`src/rtl/mul_div_if.sv`:
```
`default_nettype none
// ============================================================================
// Module  : mul_div_if
// Brief   : Request/response bundle between the EX-stage control logic and
//           the iterative multiply/divide unit.
// Revision: 1.0  initial release
// ============================================================================
interface mul_div_if #(
  parameter int WIDTH = 32
);
  logic               start;
  logic [1:0]         op;
  logic [WIDTH-1:0]   a;
  logic [WIDTH-1:0]   b;
  logic               busy;
  logic               done;
  logic [2*WIDTH-1:0] result;
  logic               div_by_zero;

  // Pipeline control side: issues requests, watches busy/done.
  modport master (
    output start, op, a, b,
    input  busy, done, result, div_by_zero
  );

  // Execution unit side.
  modport slave (
    input  start, op, a, b,
    output busy, done, result, div_by_zero
  );
endinterface
`default_nettype wire

```
`src/rtl/mul_div_unit.sv`:
```
`default_nettype none
// ============================================================================
// Module  : mul_div_unit
// Brief   : Iterative multu/mult/divu/div unit. Shift-add multiply and
//           restoring divide on operand magnitudes, one bit per clock, with
//           a single sign-fix cycle. Result is {HI,LO}.
// Revision: 1.0  initial release
// ============================================================================
module mul_div_unit #(
  parameter int WIDTH = 32
) (
  input  logic        clk,
  input  logic        rst_n,
  mul_div_if.slave    bus
);

  localparam int CNT_W = (WIDTH > 1) ? $clog2(WIDTH) : 1;
  localparam logic [CNT_W-1:0] LAST_ITER = CNT_W'(WIDTH - 1);

  typedef enum logic [1:0] {
    IDLE = 2'd0,
    RUN  = 2'd1,
    FIX  = 2'd2
  } state_t;

  state_t             r_state;
  state_t             w_next;

  // op[1] selects divide, op[0] selects signed.
  logic               r_is_div;
  logic               r_neg_r;
  logic               r_neg_rem;
  logic               r_b_zero;
  logic [CNT_W-1:0]   r_cnt;
  logic [WIDTH-1:0]   r_opnd;   // multiplicand magnitude or divisor magnitude
  logic [WIDTH-1:0]   r_hi;     // product high half / partial remainder
  logic [WIDTH-1:0]   r_lo;     // multiplier bits / dividend-then-quotient
  logic [2*WIDTH-1:0] r_result;
  logic               r_done;
  logic               r_dbz;

  logic [WIDTH-1:0]   w_a_mag;
  logic [WIDTH-1:0]   w_b_mag;
  logic [WIDTH:0]     w_mul_sum;
  logic [WIDTH:0]     w_div_shift;
  logic [WIDTH+1:0]   w_div_diff;
  logic               w_div_ok;
  logic [2*WIDTH-1:0] w_prod;
  logic [WIDTH-1:0]   w_quo;
  logic [WIDTH-1:0]   w_rem;
  logic [2*WIDTH-1:0] w_fix_result;

  // Magnitudes of the incoming operands; 2^(WIDTH-1) stays representable unsigned.
  assign w_a_mag = (bus.op[0] && bus.a[WIDTH-1]) ? -bus.a : bus.a;
  assign w_b_mag = (bus.op[0] && bus.b[WIDTH-1]) ? -bus.b : bus.b;

  // One multiply step: add multiplicand when the current multiplier LSB is set.
  assign w_mul_sum = {1'b0, r_hi} + (r_lo[0] ? {1'b0, r_opnd} : {(WIDTH+1){1'b0}});

  // One restoring-divide step: shift in next dividend bit, trial-subtract.
  assign w_div_shift = {r_hi, r_lo[WIDTH-1]};
  assign w_div_diff  = {1'b0, w_div_shift} - {2'b00, r_opnd};
  assign w_div_ok    = ~w_div_diff[WIDTH+1];

  // Sign correction. With a zero divisor the remainder is the dividend
  // magnitude, so re-applying the dividend sign reproduces the raw A exactly.
  assign w_prod       = {r_hi, r_lo};
  assign w_quo        = r_b_zero ? {WIDTH{1'b1}} : (r_neg_r ? -r_lo : r_lo);
  assign w_rem        = r_neg_rem ? -r_hi : r_hi;
  assign w_fix_result = r_is_div ? {w_rem, w_quo} : (r_neg_r ? -w_prod : w_prod);

  assign bus.busy        = (r_state != IDLE);
  assign bus.done        = r_done;
  assign bus.result      = r_result;
  assign bus.div_by_zero = r_dbz;

  // State register.
  always_ff @(posedge clk or negedge rst_n) begin
    if (!rst_n) r_state <= IDLE;
    else        r_state <= w_next;
  end

  // Next-state: accept only in IDLE, WIDTH iterations, one fix cycle.
  always_comb begin
    w_next = r_state;
    case (r_state)
      IDLE:    if (bus.start) w_next = RUN;
      RUN:     if (r_cnt == LAST_ITER) w_next = FIX;
      FIX:     w_next = IDLE;
      default: w_next = IDLE;
    endcase
  end

  // Datapath: latch operands on accept, iterate during RUN.
  always_ff @(posedge clk or negedge rst_n) begin
    if (!rst_n) begin
      r_is_div  <= 1'b0;
      r_neg_r   <= 1'b0;
      r_neg_rem <= 1'b0;
      r_b_zero  <= 1'b0;
      r_cnt     <= '0;
      r_opnd    <= '0;
      r_hi      <= '0;
      r_lo      <= '0;
    end else if (r_state == IDLE && bus.start) begin
      r_is_div  <= bus.op[1];
      r_neg_r   <= bus.op[0] & (bus.a[WIDTH-1] ^ bus.b[WIDTH-1]);
      r_neg_rem <= bus.op[0] & bus.op[1] & bus.a[WIDTH-1];
      r_b_zero  <= bus.op[1] & (bus.b == '0);
      r_cnt     <= '0;
      r_hi      <= '0;
      r_opnd    <= bus.op[1] ? w_b_mag : w_a_mag;
      r_lo      <= bus.op[1] ? w_a_mag : w_b_mag;
    end else if (r_state == RUN) begin
      r_cnt <= r_cnt + 1'b1;
      if (r_is_div) begin
        r_hi <= w_div_ok ? w_div_diff[WIDTH-1:0] : w_div_shift[WIDTH-1:0];
        r_lo <= {r_lo[WIDTH-2:0], w_div_ok};
      end else begin
        r_hi <= w_mul_sum[WIDTH:1];
        r_lo <= {w_mul_sum[0], r_lo[WIDTH-1:1]};
      end
    end
  end

  // Output registers: result updates only at the end of FIX, done/dbz pulse once.
  always_ff @(posedge clk or negedge rst_n) begin
    if (!rst_n) begin
      r_result <= '0;
      r_done   <= 1'b0;
      r_dbz    <= 1'b0;
    end else if (r_state == FIX) begin
      r_result <= w_fix_result;
      r_done   <= 1'b1;
      r_dbz    <= r_b_zero;
    end else begin
      r_done   <= 1'b0;
      r_dbz    <= 1'b0;
    end
  end

endmodule
`default_nettype wire

```
`src/flat_wrapper.sv`:
```
// flat-port wrapper written by rule: the top's interface ports become plain ports
module mul_div_unit_flat 
#(
  parameter int WIDTH = 32
)
  (clk, rst_n, bus_start, bus_op, bus_a, bus_b, bus_busy, bus_done, bus_result, bus_div_by_zero);
  mul_div_if #(.WIDTH(WIDTH)) bus_i ();
  input  logic clk;
  input  logic rst_n;
  input wire logic [$bits(bus_i.start)-1:0] bus_start;
  input wire logic [$bits(bus_i.op)-1:0] bus_op;
  input wire logic [$bits(bus_i.a)-1:0] bus_a;
  input wire logic [$bits(bus_i.b)-1:0] bus_b;
  output wire logic [$bits(bus_i.busy)-1:0] bus_busy;
  output wire logic [$bits(bus_i.done)-1:0] bus_done;
  output wire logic [$bits(bus_i.result)-1:0] bus_result;
  output wire logic [$bits(bus_i.div_by_zero)-1:0] bus_div_by_zero;
  assign bus_i.start = bus_start;
  assign bus_i.op = bus_op;
  assign bus_i.a = bus_a;
  assign bus_i.b = bus_b;
  assign bus_busy = bus_i.busy;
  assign bus_done = bus_i.done;
  assign bus_result = bus_i.result;
  assign bus_div_by_zero = bus_i.div_by_zero;
  mul_div_unit #(.WIDTH(WIDTH)) u_core (.clk(clk), .rst_n(rst_n), .bus(bus_i));
endmodule
```
`config.mk`:
```
export PLATFORM = ihp-sg13g2
export DESIGN_NAME = mul_div_unit_flat
export DESIGN_NICKNAME = d
export VERILOG_FILES = /design/src/rtl/mul_div_if.sv /design/src/rtl/mul_div_unit.sv /design/src/flat_wrapper.sv
export SDC_FILE = /design/constraint.sdc
export NUM_CORES = 1
export LEC_CHECK = 0
export BUFFER_PORTS_ARGS = -buffer_cell sg13g2_buf_2
export CORE_MARGIN = 25
export CORE_UTILIZATION = 35
export DETAILED_ROUTE_END_ITERATION = 6
export PLACE_DENSITY = 0.6
export SYNTH_ARGS = -nofsm -noshare
export SYNTH_HDL_FRONTEND = slang
export SYNTH_SLANG_ARGS = --single-unit
```
`constraint.sdc`:
```
create_clock -name clk -period 5.16 [get_ports clk]
set_input_delay 1.032 -clock clk [delete_from_list [all_inputs] [get_ports clk]]
set_output_delay 1.032 -clock clk [all_outputs]
set_load 0.05 [all_outputs]
```
==> out/qor.yml, run 1 <==
outcome: "finished with violations"
failed_checks: "max-fanout violations"
worst_hold_path.endpoint: "u_core.bus.result[39]"
relSlewSlack_pct: 73.2
leakage_uw: 3.25
route.layer.metal2.wl_mm: 39.0
syn_area_um2: 29100
finalHoldWorstSlack_ns: 0.277
startpoint_class_of_the_critical_path: "register"
synth-main-ff-cell: "sg13g2_dfrbpq_1"
crit-reg2reg-launch: "u_core.r_hi[3]"
min-delay-start: "u_core.bus.result[39]"
yosysWarningCount: 1
clock-sinks: 173
synth_area_per_cell_um2: 12.3
post_route_worst_setup_slack_ns: 1.80
firstDrtPassIters: 5
worstMarginPinSlew_ns: 0.671
final_cell_mix: "sg13g2_nand2_1 (290), sg13g2_o21ai_1 (288), sg13g2_buf_1 (236)"
nWellTaps: 0
layout_commonest_cell: "sg13g2_nand2_1"
area_of_the_multi_input_gates_um2: 17500
power_uw: 9420
timing.final.crit_period_ns: 3.36
post-route-period-util_pct: 65.0
required_ns: 5.33
place.gp.congestion: 0.512
worst_skew_pair.late_latency_ns: 0.31
ctsHoldBuffers: 0
metal4_wire_len_mm: 4.18
vdd.ir_drop.worst_mv: 15.5
design.die.area_um2: 114000
grt_start_max_net_pins: 17
globalRoute.totalOverflow: 0
route.final.wire_length_mm: 77.7
post-dp-hpwl_mm: 63.3
grt_setup_unrepaired: "false"
reg2reg_depth: 17
fin_tns_setup_ns: 0
cts_setup_buffers: 0
timing.rr.end: "u_core.r_hi[28]"
number_of_antenna_violations_at_the_first_check_in_global_routing: 0
worstSetupEndpointType: "register"
dr.max_layer_used: "Metal5"
dieWidth_um: 338
clock_skew_ns: 0.0152
design.portCount: 136
layout-drive-gt1-share_pct: 8.07
tritoncts: "done"
worstHoldPathCells: 2
ys_ff_latch: 173
detailedRoute.firstIterationViolations: 1209
route.detailed.wl_per_inst_um: 31.0
nets: 2562
placement.setup.worst_slack_ns: 1.68
total_vias_in_the_final_route: 16900
chipHeight_um: 338
initial_util_pct: 35.7
timing.critical_path.fanout_max: 8
drc_errors: 0
drv_fanout: 1
grt_pass1_wl_mm: 117
hold_path.class: "register to register"
critPathArrivalTime_ns: 3.53
hold_viol_final: 0
numCtsBuffers: 49
fp-row-count: 75
wl_metal3_mm: 34.5
post_cts.resized_instances: 0
finalMaxSlewViolations: 0
cts_h_tree_lvls: 5
core_um2: 81500
seqCellArea_um2: 8480
setup-violations-final: 0
nFillCells: 5321
cts.root.buffer_cell: "sg13g2_buf_16"
ant_nets: 0
area.growth.synth_to_final_pct: 9.55
syn-instance-count: 2374
p_per_area_nw_per_um2: 296
reg2reg_setup_slack_ns: 1.80
clock.fmax_mhz: 298
maxCapViolations: 0
synth_cell_type_count: 34
buffer_ports.inserted: 135
synth.yosys.seq_area_share_pct: 29.1
timing_worst_setup_path_type: "register to register"
insertedDiodeCount: 0
ctsLongestPathBuffers: 3
avgViaCountPerCell: 6.73
number_of_global_route_vias_before_repair: 16100
path_clk_slew_ns: 0.02
grt_usage_pct: 8.80
synth_nets: 2443
[kinds of logic (layout without fill, tap and decap cells)]
logic type	Yosys count	after routing	share of synthesized area, %
xor gates and xnor gates	220	220	11.0
DFF	173	173	29.1
AOI/OAI and AO/OA	618	618	20.8
buffers and inverters	420	550	10.6
and+or+nand+nor	931	931	27.7
muxes	12	12	0.748
[sequential cells by signal, summed over array words and instances, names as in the netlist]
| name | flops |
|---|---|
| u_core.r_lo | 32 |
| u_core.bus.div_by_zero | 1 |
| u_core.r_is_div | 1 |
| u_core.bus.result | 64 |
| u_core.r_opnd | 32 |
| u_core.r_neg_rem | 1 |
| u_core.r_b_zero | 1 |
| u_core.r_cnt | 5 |
| u_core.r_neg_r | 1 |
| u_core.r_state | 2 |
| u_core.bus.done | 1 |
| u_core.r_hi | 32 |
[how the worst max path moves through the flow]
stage / from / to / slack, ns / depth (start not counted)
after CTS: u_core.r_lo[0] / u_core.r_hi[26] / 1.86 / 17
after detailed placement: bus_a[0] / u_core.r_opnd[31] / 1.68 / 13
final: u_core.r_hi[3] / u_core.r_hi[28] / 1.80 / 17
after floorplan: bus_a[0] / u_core.r_opnd[31] / 1.98 / 17
after global routing: u_core.r_lo[0] / u_core.r_hi[26] / 1.53 / 17
after global placement: bus_a[0] / u_core.r_opnd[31] / 1.69 / 13
[layer usage]
metal	vias up	track usage (%)
Metal1	8330	-
Metal3	682	14.1
Metal5	-	0
Metal4	17	0.321
Metal2	7832	21.6
[where the power goes]
part	switching [uW]	internal, uW	total [uW]
clock network	564	1380	1950
registers	390	2420	2810
logic	2900	1760	4660
total	3850	5570	9420
[cell usage after synthesis, types with 30 or more instances]
library cell / count / area (um^2)
sg13g2_nor4_1: 30 / 327
sg13g2_nand2_1: 290 / 2100
sg13g2_nand2b_1: 49 / 445
sg13g2_nor3_1: 66 / 599
sg13g2_nand3_1: 67 / 608
sg13g2_nor2_1: 202 / 1470
sg13g2_dfrbpq_1: 173 / 8480
sg13g2_a21o_1: 32 / 406
sg13g2_a21oi_1: 175 / 1590
sg13g2_and2_1: 53 / 481
sg13g2_inv_1: 116 / 631
sg13g2_xor2_1: 62 / 900
sg13g2_o21ai_1: 288 / 2610
sg13g2_buf_1: 249 / 1810
sg13g2_a22oi_1: 93 / 1010
sg13g2_xnor2_1: 158 / 2290
sg13g2_nor2b_1: 44 / 399
sg13g2_buf_2: 34 / 308
[per-stage QoR]
step	cell area (um^2)	utilization, %	instances
floorplan	29100	-	2374
global placement	29600	36.3	2442
detailed placement	29600	36.3	2442
CTS	31900	39.1	2504
global route	31900	39.1	2504
finish	31900	39.1	2504
[worst max-delay path: stages (launching register included)]
cell             delay (ns)
sg13g2_dfrbpq_1        0.21
sg13g2_buf_1           0.18
sg13g2_inv_1           0.16
sg13g2_o21ai_1         0.09
sg13g2_nor3_1          0.28
sg13g2_a22oi_1         0.27
sg13g2_a22oi_1         0.32
sg13g2_a21o_1          0.23
sg13g2_a21o_1          0.17
sg13g2_nand3_1         0.10
sg13g2_buf_1           0.14
sg13g2_nand2_1         0.10
sg13g2_buf_1           0.23
sg13g2_buf_1           0.22
sg13g2_buf_1           0.20
sg13g2_or4_1           0.13
sg13g2_and4_1          0.15
sg13g2_o21ai_1         0.04
[final cells by class]
class                           count  area share [%]
Inverter                          117            2.00
Clock inverter                     13           0.222
Clock buffer                       49            6.97
Timing Repair Buffer              371            9.21
Sequential cell                   173            26.6
Multi-Input combinational cell   1781            55.0
(Power assumes the default switching activity.)
==> run 2: changes to the inputs <==
--- a/config.mk
+++ b/config.mk
@@ -5,11 +5,12 @@
 export SDC_FILE = /design/constraint.sdc
 export NUM_CORES = 1
 export LEC_CHECK = 0
+export ABC_AREA = 1
 export BUFFER_PORTS_ARGS = -buffer_cell sg13g2_buf_2
 export CORE_MARGIN = 25
 export CORE_UTILIZATION = 35
 export DETAILED_ROUTE_END_ITERATION = 6
-export PLACE_DENSITY = 0.6
+export PLACE_DENSITY = 0.63
 export SYNTH_ARGS = -nofsm -noshare
 export SYNTH_HDL_FRONTEND = slang
 export SYNTH_SLANG_ARGS = --single-unit
==> constraint.sdc (replaced) <==
create_clock -name clk -period 2.85 [get_ports clk]
set_input_delay 0.57 -clock clk [delete_from_list [all_inputs] [get_ports clk]]
set_output_delay 0.57 -clock clk [all_outputs]
set_load 0.05 [all_outputs]
==> run 2 against run 1 <==
Against the previous run:
- the run ends with max-fanout violations, negative setup slack unresolved
- first-iteration DRC count is 5.6% lower
- wire length down 9.0%
- cell count increased by 6.2%
- core utilization rose by 7.6 points
- via count shrank 7.1%
- clock skew fell by 0.0026 ns
- power increased by 90%
- count of clock-buffer cells in the layout unchanged
- synthesized cell count fell by 18%
- critical path type unchanged
- highest routed layer unchanged
==> out/qor.yml, run 2 <==
finalMaxSlewViolations: 0  # unchanged
area_of_the_multi_input_gates_um2: 13600  # was 17500 um^2
layout_commonest_cell: "sg13g2_buf_1"  # was sg13g2_nand2_1
synth-compound-area-share_pct: 17.2  # was 20.8%
ctsLongestPathBuffers: 3  # unchanged
ys_ff_latch: 173  # unchanged
buffer_ports.inserted: 135  # unchanged
post_route_worst_setup_slack_ns: -0.915  # was 1.80 ns
worst_skew_pair.late_latency_ns: 0.38  # was 0.31 ns
outcome: "finished with violations"  # unchanged
min-delay-start: "u_core.bus.result[24]"  # was u_core.bus.result[39]
dieWidth_um: 313  # was 338 um
globalRoute.totalOverflow: 0  # unchanged
yosys.cell_count.top_type: "sg13g2_nand2_1"  # unchanged
nFillCells: 4195  # was 5321
route.detailed.wl_per_inst_um: 26.6  # was 31.0 um
placed_cell_count: 2338  # was 2442
synth.yosys.seq_area_share_pct: 35.0  # was 29.1%
finalHoldWorstSlack_ns: 0.296  # was 0.277 ns
path_clk_slew_ns: 0.03  # was 0.02 ns
total_vias_in_the_final_route: 15700  # was 16.9k
nWellTaps: 0  # unchanged
synth-main-ff-cell: "sg13g2_dfrbpq_1"  # unchanged
synth_area_per_cell_um2: 12.4  # was 12.3 um^2
startpoint_class_of_the_critical_path: "register"  # unchanged
detailedRoute.firstIterationViolations: 1141  # was 1209
worstMarginPinSlew_ns: 0.489  # was 0.671 ns
hold_path.class: "register to register"  # unchanged
final_util_pct: 46.7  # was 39.1%
insertedDiodeCount: 0  # unchanged
reg2reg_depth: 44  # was 17
grt_pass1_wl_mm: 110  # was 117 mm
firstDrtPassIters: 5  # unchanged
route.final.wire_length_mm: 70.7  # was 77.7 mm
yosys.area.top_type_share_pct: 35.0  # was 29.1%
initial_util_pct: 35.4  # was 35.7%
seqCellArea_um2: 8480  # about the same
finalNonFillerCells: 2660  # was 2504
power_uw: 17900  # was 9420 uW
synth.top_cells.by_count: "sg13g2_nand2_1 (306), sg13g2_inv_1 (229), sg13g2_nor2_1 (218)"  # was sg13g2_nand2_1 (290), sg13g2_o21ai_1 (288), sg13g2_buf_1 (249)
final_cell_mix: "sg13g2_buf_1 (600), sg13g2_nand2_1 (243), sg13g2_inv_1 (223)"  # was sg13g2_nand2_1 (290), sg13g2_o21ai_1 (288), sg13g2_buf_1 (236)
core_um2: 68500  # was 81500 um^2
nets: 2718  # was 2562
synth-xor-area-share_pct: 9.77  # was 11.0%
timing.rr.end: "u_core.bus.result[17]"  # was u_core.r_hi[28]
required_ns: 3.09  # was 5.33 ns
cts_h_tree_lvls: 5  # unchanged
syn_area_um2: 24200  # was 29100 um^2
synth_nets: 2019  # was 2443
yosysWarningCount: 1  # unchanged
synth_comb_area_leader: "simple AND/OR/NAND/NOR gates"  # unchanged
vdd.ir_drop.worst_mv: 27.8  # was 15.5 mV
yosys.area_share.simple_pct: 27.3  # was 27.7%
p_per_area_nw_per_um2: 560  # was 296 nW/um^2
post-dp-hpwl_mm: 52.4  # was 63.3 mm
hold_viol_final: 0  # unchanged
design.portCount: 136  # unchanged
failed_checks: "max-fanout violations, negative setup slack"  # was max-fanout violations
timing.final.crit_period_ns: 3.77  # was 3.36 ns
syn-instance-count: 1950  # was 2374
setup-violations-final: 85  # was 0
worstHoldPathCells: 2  # unchanged
avgViaCountPerCell: 5.89  # was 6.73
timing_worst_setup_path_type: "register to register"  # unchanged
synth_largest_area_cell: "sg13g2_dfrbpq_1"  # unchanged
clock-sinks: 173  # unchanged
crit_path_frequent_cell: "sg13g2_buf_1"  # unchanged
maxCapViolations: 0  # unchanged
ant_nets: 0  # unchanged
clock.fmax_mhz: 266  # was 298 MHz
slowest_delay_ns: 0.23  # was 0.32 ns
post_synth_main_area_contributors: "sg13g2_dfrbpq_1 (35%), sg13g2_nand2_1 (9.2%), sg13g2_xnor2_1 (8.0%)"  # was sg13g2_dfrbpq_1 (29%), sg13g2_o21ai_1 (9.0%), sg13g2_xnor2_1 (7.9%)
largest_register_ffs: 64  # unchanged
worstSetupEndpointType: "register"  # unchanged
grt_start_max_net_pins: 17  # unchanged
area.growth.synth_to_final_pct: 32.1  # was 9.55%
synth_cell_type_count: 36  # was 34
numCtsBuffers: 49  # unchanged
clock_skew_ns: 0.0126  # was 0.0152 ns
drv_fanout: 1  # unchanged
place.gp.congestion: 0.527  # was 0.512
post-route-period-util_pct: 132  # was 65.0%
design.die.area_um2: 98000  # was 114000 um^2
cts.root.buffer_cell: "sg13g2_buf_8"  # was sg13g2_buf_16
leakage_uw: 2.47  # was 3.25 uW
timing.critical_path.fanout_max: 2  # was 8
chipHeight_um: 313  # was 338 um
worst_hold_path.endpoint: "u_core.bus.result[24]"  # was u_core.bus.result[39]
critPathArrivalTime_ns: 4.01  # was 3.53 ns
number_of_global_route_vias_before_repair: 16100  # about the same
ctsHoldBuffers: 0  # unchanged
placement.setup.worst_slack_ns: -0.536  # was 1.68 ns
fp-row-count: 69  # was 75
crit_path_top_delay_cell: "sg13g2_dfrbpq_2"  # was sg13g2_a22oi_1
post_synthesis_mux_area_share_pct: 0  # was 0.748%
number_of_antenna_violations_at_the_first_check_in_global_routing: 0  # unchanged
reg2reg_setup_slack_ns: -0.92  # was 1.80 ns
grt_usage_pct: 9.53  # was 8.80%
drc_errors: 0  # unchanged
relSlewSlack_pct: 80.5  # was 73.2%
tritoncts: "done"  # unchanged
crit-reg2reg-launch: "u_core.r_lo[0]"  # was u_core.r_hi[3]
layout-drive-gt1-share_pct: 16.2  # was 8.07%
grt_setup_unrepaired: "true"  # was false
## run 2: how the worst max path moves through the flow
stage,depth (start not counted),start,to
after CTS,36,u_core.r_lo[0],u_core.bus.result[61]
after floorplan,35,bus_a[1],u_core.r_lo[27]
after detailed placement,38,bus_a[0],u_core.r_lo[31]
after global placement,38,bus_a[1],u_core.r_lo[31]
after global routing,38,u_core.r_lo[0],u_core.bus.result[57]
final,44,u_core.r_lo[0],u_core.bus.result[17]
## run 2: metrics by stage
step	TNS, ns	area [um^2]
finish	-38.17	32000
global route	-60.07	32000
CTS	-22.48	32000
detailed placement	-29.46	27400
global placement	-26.99	27400
floorplan	-2.31	24300
## run 2: cell families (layout without fill, tap and decap cells)
group / Yosys count / after routing
AND/OR/NAND/NOR: 812 / 812
flip-flops: 173 / 173
buffers and inverters: 383 / 1093
AO/OA/AOI/OAI: 419 / 419
XOR/XNOR: 163 / 163
## run 2: per-layer routing
layer	up-vias	wire (um)	global-route usage (%)
Metal1	7892	-	-
Metal4	16	4550	0.713
Metal2	7084	32800	21.8
Metal5	-	146	0.0209
Metal3	675	33200	16.1
## run 2: layout make-up
class | instances | share of cell area, %
sequential | 173 | 26.5
multi-input combinational | 1394 | 42.5
clock buffer | 49 | 4.70
inverter | 241 | 4.66
clock inverter | 13 | 0.221
timing repair buffer | 790 | 21.4
## run 2: worst max-delay path, delay by kind of cell (launching register included)
kind / cells / cell delay, ns
buf+inv: 28 / 1.90
simple gates: 14 / 1.31
xor+xnor: 1 / 0.12
flops: 1 / 0.23
compound gates: 1 / 0.08
## run 2: timing repair
action | in CTS | in global routing
setup endpoints to repair | 76 | 98
gates resized for setup | 89 | 110
pin swaps | 39 | 55
setup buffers | 363 | 66
## run 2: report_power, final
part,internal [uW],switching [uW]
Clock,1680,885
Combinational,4200,5730
Sequential,4750,654
Total,10600,7270
==> run 3: changes to the inputs <==
==> constraint.sdc (replaced) <==
create_clock -name clk -period 2.85 [get_ports clk]
set_input_delay 0.4275 -clock clk [delete_from_list [all_inputs] [get_ports clk]]
set_output_delay 0.4275 -clock clk [all_outputs]
set_load 0.05 [all_outputs]
==> run 3 against run 2 <==
Against the previous run:
- the flow still finishes with violations (max-fanout violations, negative setup slack)
- cell count down 1.1%
- worst setup slack improved by 0.10 ns
- sequential power about the same
- clock skew is essentially flat
- power down 2.6%
- fmax up 2.8%
- critical endpoint is now u_core.bus.result[44]
- wire length increased by 0.21%
- largest cell class unchanged
==> out/qor.yml, run 3 (synthesis gave the netlist of run 2 again) <==
critPathArrivalTime_ns: 3.92  # was 4.01 ns
route.layer.metal2.wl_mm: 32.7  # was 32.8 mm
slowest_delay_ns: 0.24  # was 0.23 ns
path_clk_slew_ns: 0.03  # about the same
layout-drive-gt1-share_pct: 15.5  # was 16.2%
finalMaxSlewViolations: 0  # unchanged
portion_of_total_power_attributed_to_combinational_logic_pct: 54.3  # was 55.5%
grt_setup_unrepaired: "true"  # unchanged
globalRoute.totalOverflow: 0  # unchanged
nWellTaps: 0  # unchanged
timing_worst_setup_path_type: "register to register"  # unchanged
timing.rr.end: "u_core.bus.result[44]"  # was u_core.bus.result[17]
wl_metal3_mm: 33.4  # was 33.2 mm
area_of_the_multi_input_gates_um2: 13500  # was 13600 um^2
post_route_worst_setup_slack_ns: -0.811  # was -0.915 ns
core_um2: 68500  # unchanged
dieWidth_um: 313  # unchanged
power.clock.fraction_pct: 14.8  # was 14.3%
metal4_wire_len_mm: 4.66  # was 4.55 mm
drv_fanout: 1  # unchanged
route.final.wire_length_mm: 70.9  # was 70.7 mm
avgViaCountPerCell: 5.92  # was 5.89
placed_cell_count: 2358  # was 2338
clock-sinks: 173  # unchanged
numCtsBuffers: 49  # unchanged
power_frac_seq_pct: 30.9  # was 30.2%
total_vias_in_the_final_route: 15600  # was 15.7k
reg2reg_setup_slack_ns: -0.81  # was -0.92 ns
vdd.ir_drop.worst_mv: 14.6  # was 27.8 mV
min-delay-start: "bus_b[31]"  # was u_core.bus.result[24]
failed_checks: "max-fanout violations, negative setup slack"  # unchanged
place.gp.congestion: 0.518  # was 0.527
worstMarginPinSlew_ns: 0.458  # was 0.489 ns
grt_start_max_net_pins: 17  # unchanged
tritoncts: "done"  # unchanged
firstDrtPassIters: 5  # unchanged
startpoint_class_of_the_critical_path: "register"  # unchanged
worst_skew_pair.late_latency_ns: 0.39  # was 0.38 ns
ant_nets: 0  # unchanged
setup-violations-final: 86  # was 85
fin_tns_setup_ns: -34.87  # was -38.17 ns
cts.root.buffer_cell: "sg13g2_buf_8"  # unchanged
worstHoldPathCells: 4  # was 2
ctsLongestPathBuffers: 3  # unchanged
chipHeight_um: 313  # unchanged
layout_commonest_cell: "sg13g2_buf_1"  # unchanged
design.portCount: 136  # unchanged
post-dp-hpwl_mm: 53.1  # was 52.4 mm
buffer_ports.inserted: 135  # unchanged
design.die.area_um2: 98000  # unchanged
relSlewSlack_pct: 81.7  # was 80.5%
nets: 2689  # was 2718
worstSetupEndpointType: "register"  # unchanged
crit_path_frequent_cell: "sg13g2_nand2_2"  # was sg13g2_buf_1
initial_util_pct: 35.4  # unchanged
leakage_uw: 2.48  # was 2.47 uW
insertedDiodeCount: 0  # unchanged
nFillCells: 4255  # was 4195
number_of_global_route_vias_before_repair: 15900  # was 16.1k
detailedRoute.firstIterationViolations: 1094  # was 1141
largest_register_ffs: 64  # unchanged
cts_h_tree_lvls: 5  # unchanged
clock.fmax_mhz: 273  # was 266 MHz
fp-row-count: 69  # unchanged
required_ns: 3.11  # was 3.09 ns
sw_frac_of_total_pct: 40.8  # was 40.6%
worst_hold_path.endpoint: "u_core.r_neg_r"  # was u_core.bus.result[24]
clock_skew_ns: 0.0129  # was 0.0126 ns
reg2reg_depth: 39  # was 44
route.detailed.wl_per_inst_um: 26.9  # was 26.6 um
timing.critical_path.fanout_max: 3  # was 2
seqCellArea_um2: 8480  # unchanged
hold_path.class: "input pin to register"  # was register to register
netsw_uw: 7110  # was 7270 uW
timing.final.crit_period_ns: 3.66  # was 3.77 ns
grt_pass1_wl_mm: 110  # about the same
crit-reg2reg-launch: "u_core.r_lo[0]"  # unchanged
hold_viol_final: 0  # unchanged
final_cell_mix: "sg13g2_buf_1 (571), sg13g2_nand2_1 (259), sg13g2_inv_1 (225)"  # was sg13g2_buf_1 (600), sg13g2_nand2_1 (243), sg13g2_inv_1 (223)
internal_power_uw: 10300  # was 10600 uW
number_of_antenna_violations_at_the_first_check_in_global_routing: 0  # unchanged
maxCapViolations: 0  # unchanged
drc_errors: 0  # unchanged
grt_usage_pct: 9.57  # was 9.53%
post-route-period-util_pct: 128  # was 132%
p_per_area_nw_per_um2: 555  # was 560 nW/um^2
area.growth.synth_to_final_pct: 29.9  # was 32.1%
finalNonFillerCells: 2631  # was 2660
outcome: "finished with violations"  # unchanged
crit_path_top_delay_cell: "sg13g2_dfrbpq_2"  # unchanged
## run 3: worst max-delay path by stage
stage | startpoint | end | cells after the start | slack, ns
6_report | u_core.r_lo[0] | u_core.bus.result[44] | 39 | -0.81
4_1_cts | u_core.r_lo[0] | u_core.bus.result[44] | 36 | -0.39
3_3_place_gp | bus_b[1] | u_core.r_lo[30] | 33 | -0.43
5_1_grt | u_core.r_lo[0] | u_core.bus.result[48] | 39 | -1.05
2_1_floorplan | u_core.r_lo[0] | u_core.bus.result[60] | 38 | -0.15
3_5_place_dp | bus_a[0] | u_core.r_lo[31] | 38 | -0.46
## run 3: what timing repair did
| item | 4_1_cts | 5_1_grt |
|---|---|---|
| gates resized for setup | 55 | 102 |
| cloned | 0 | 0 |
| pin swaps | 12 | 58 |
| setup buffers | 251 | 61 |
| hold buffers | 0 | 0 |
| endpoints found under the setup margin | 72 | 95 |
## run 3: cell type report
cell class	instances	share of cell area, %
clock buffer	49	4.78
clock inverter	13	0.225
inverter	241	4.72
multi-input combinational	1394	43.0
sequential	173	27.0
timing repair buffer	761	20.3
## run 3: worst max-delay path, delay by kind of cell, from the launching register on
| kind | cells | cell delay [ns] |
|---|---|---|
| simple gates | 29 | 2.44 |
| buf+inv | 7 | 0.49 |
| compound gates | 2 | 0.25 |
| flops | 1 | 0.24 |
| xor+xnor | 1 | 0.09 |
## run 3: power by group through the flow
stage               logic (uW)  registers [uW]  clock network, uW
global route             10400            5480               2710
finish                    9470            5390               2580
global placement          8140            5380                  0
detailed placement        8260            5400                  0
CTS                       8880            5380               2580
floorplan                 5520            5420                  0
## run 3: metrics by stage
step	total power, uW	worst slack [ns]	cell area (um^2)	hold WS [ns]	util [%]
6_report	17400	-0.811	31400	0.287	45.9
5_1_grt	18600	-1.05	31400	0.283	45.9
4_1_cts	16800	-0.394	31200	0.270	45.5
3_5_place_dp	13700	-0.457	27500	0.288	40.1
3_3_place_gp	13500	-0.434	27500	0.280	40.1
2_1_floorplan	10900	-0.148	24300	0.266	-
## run 3: routing by layer
layer	up-vias	global-route usage [%]	share of wire [%]
Metal1	7859	-	-
Metal2	7073	21.5	46
Metal3	636	16.3	47
Metal4	17	1.12	6.6
Metal5	-	0	0.16
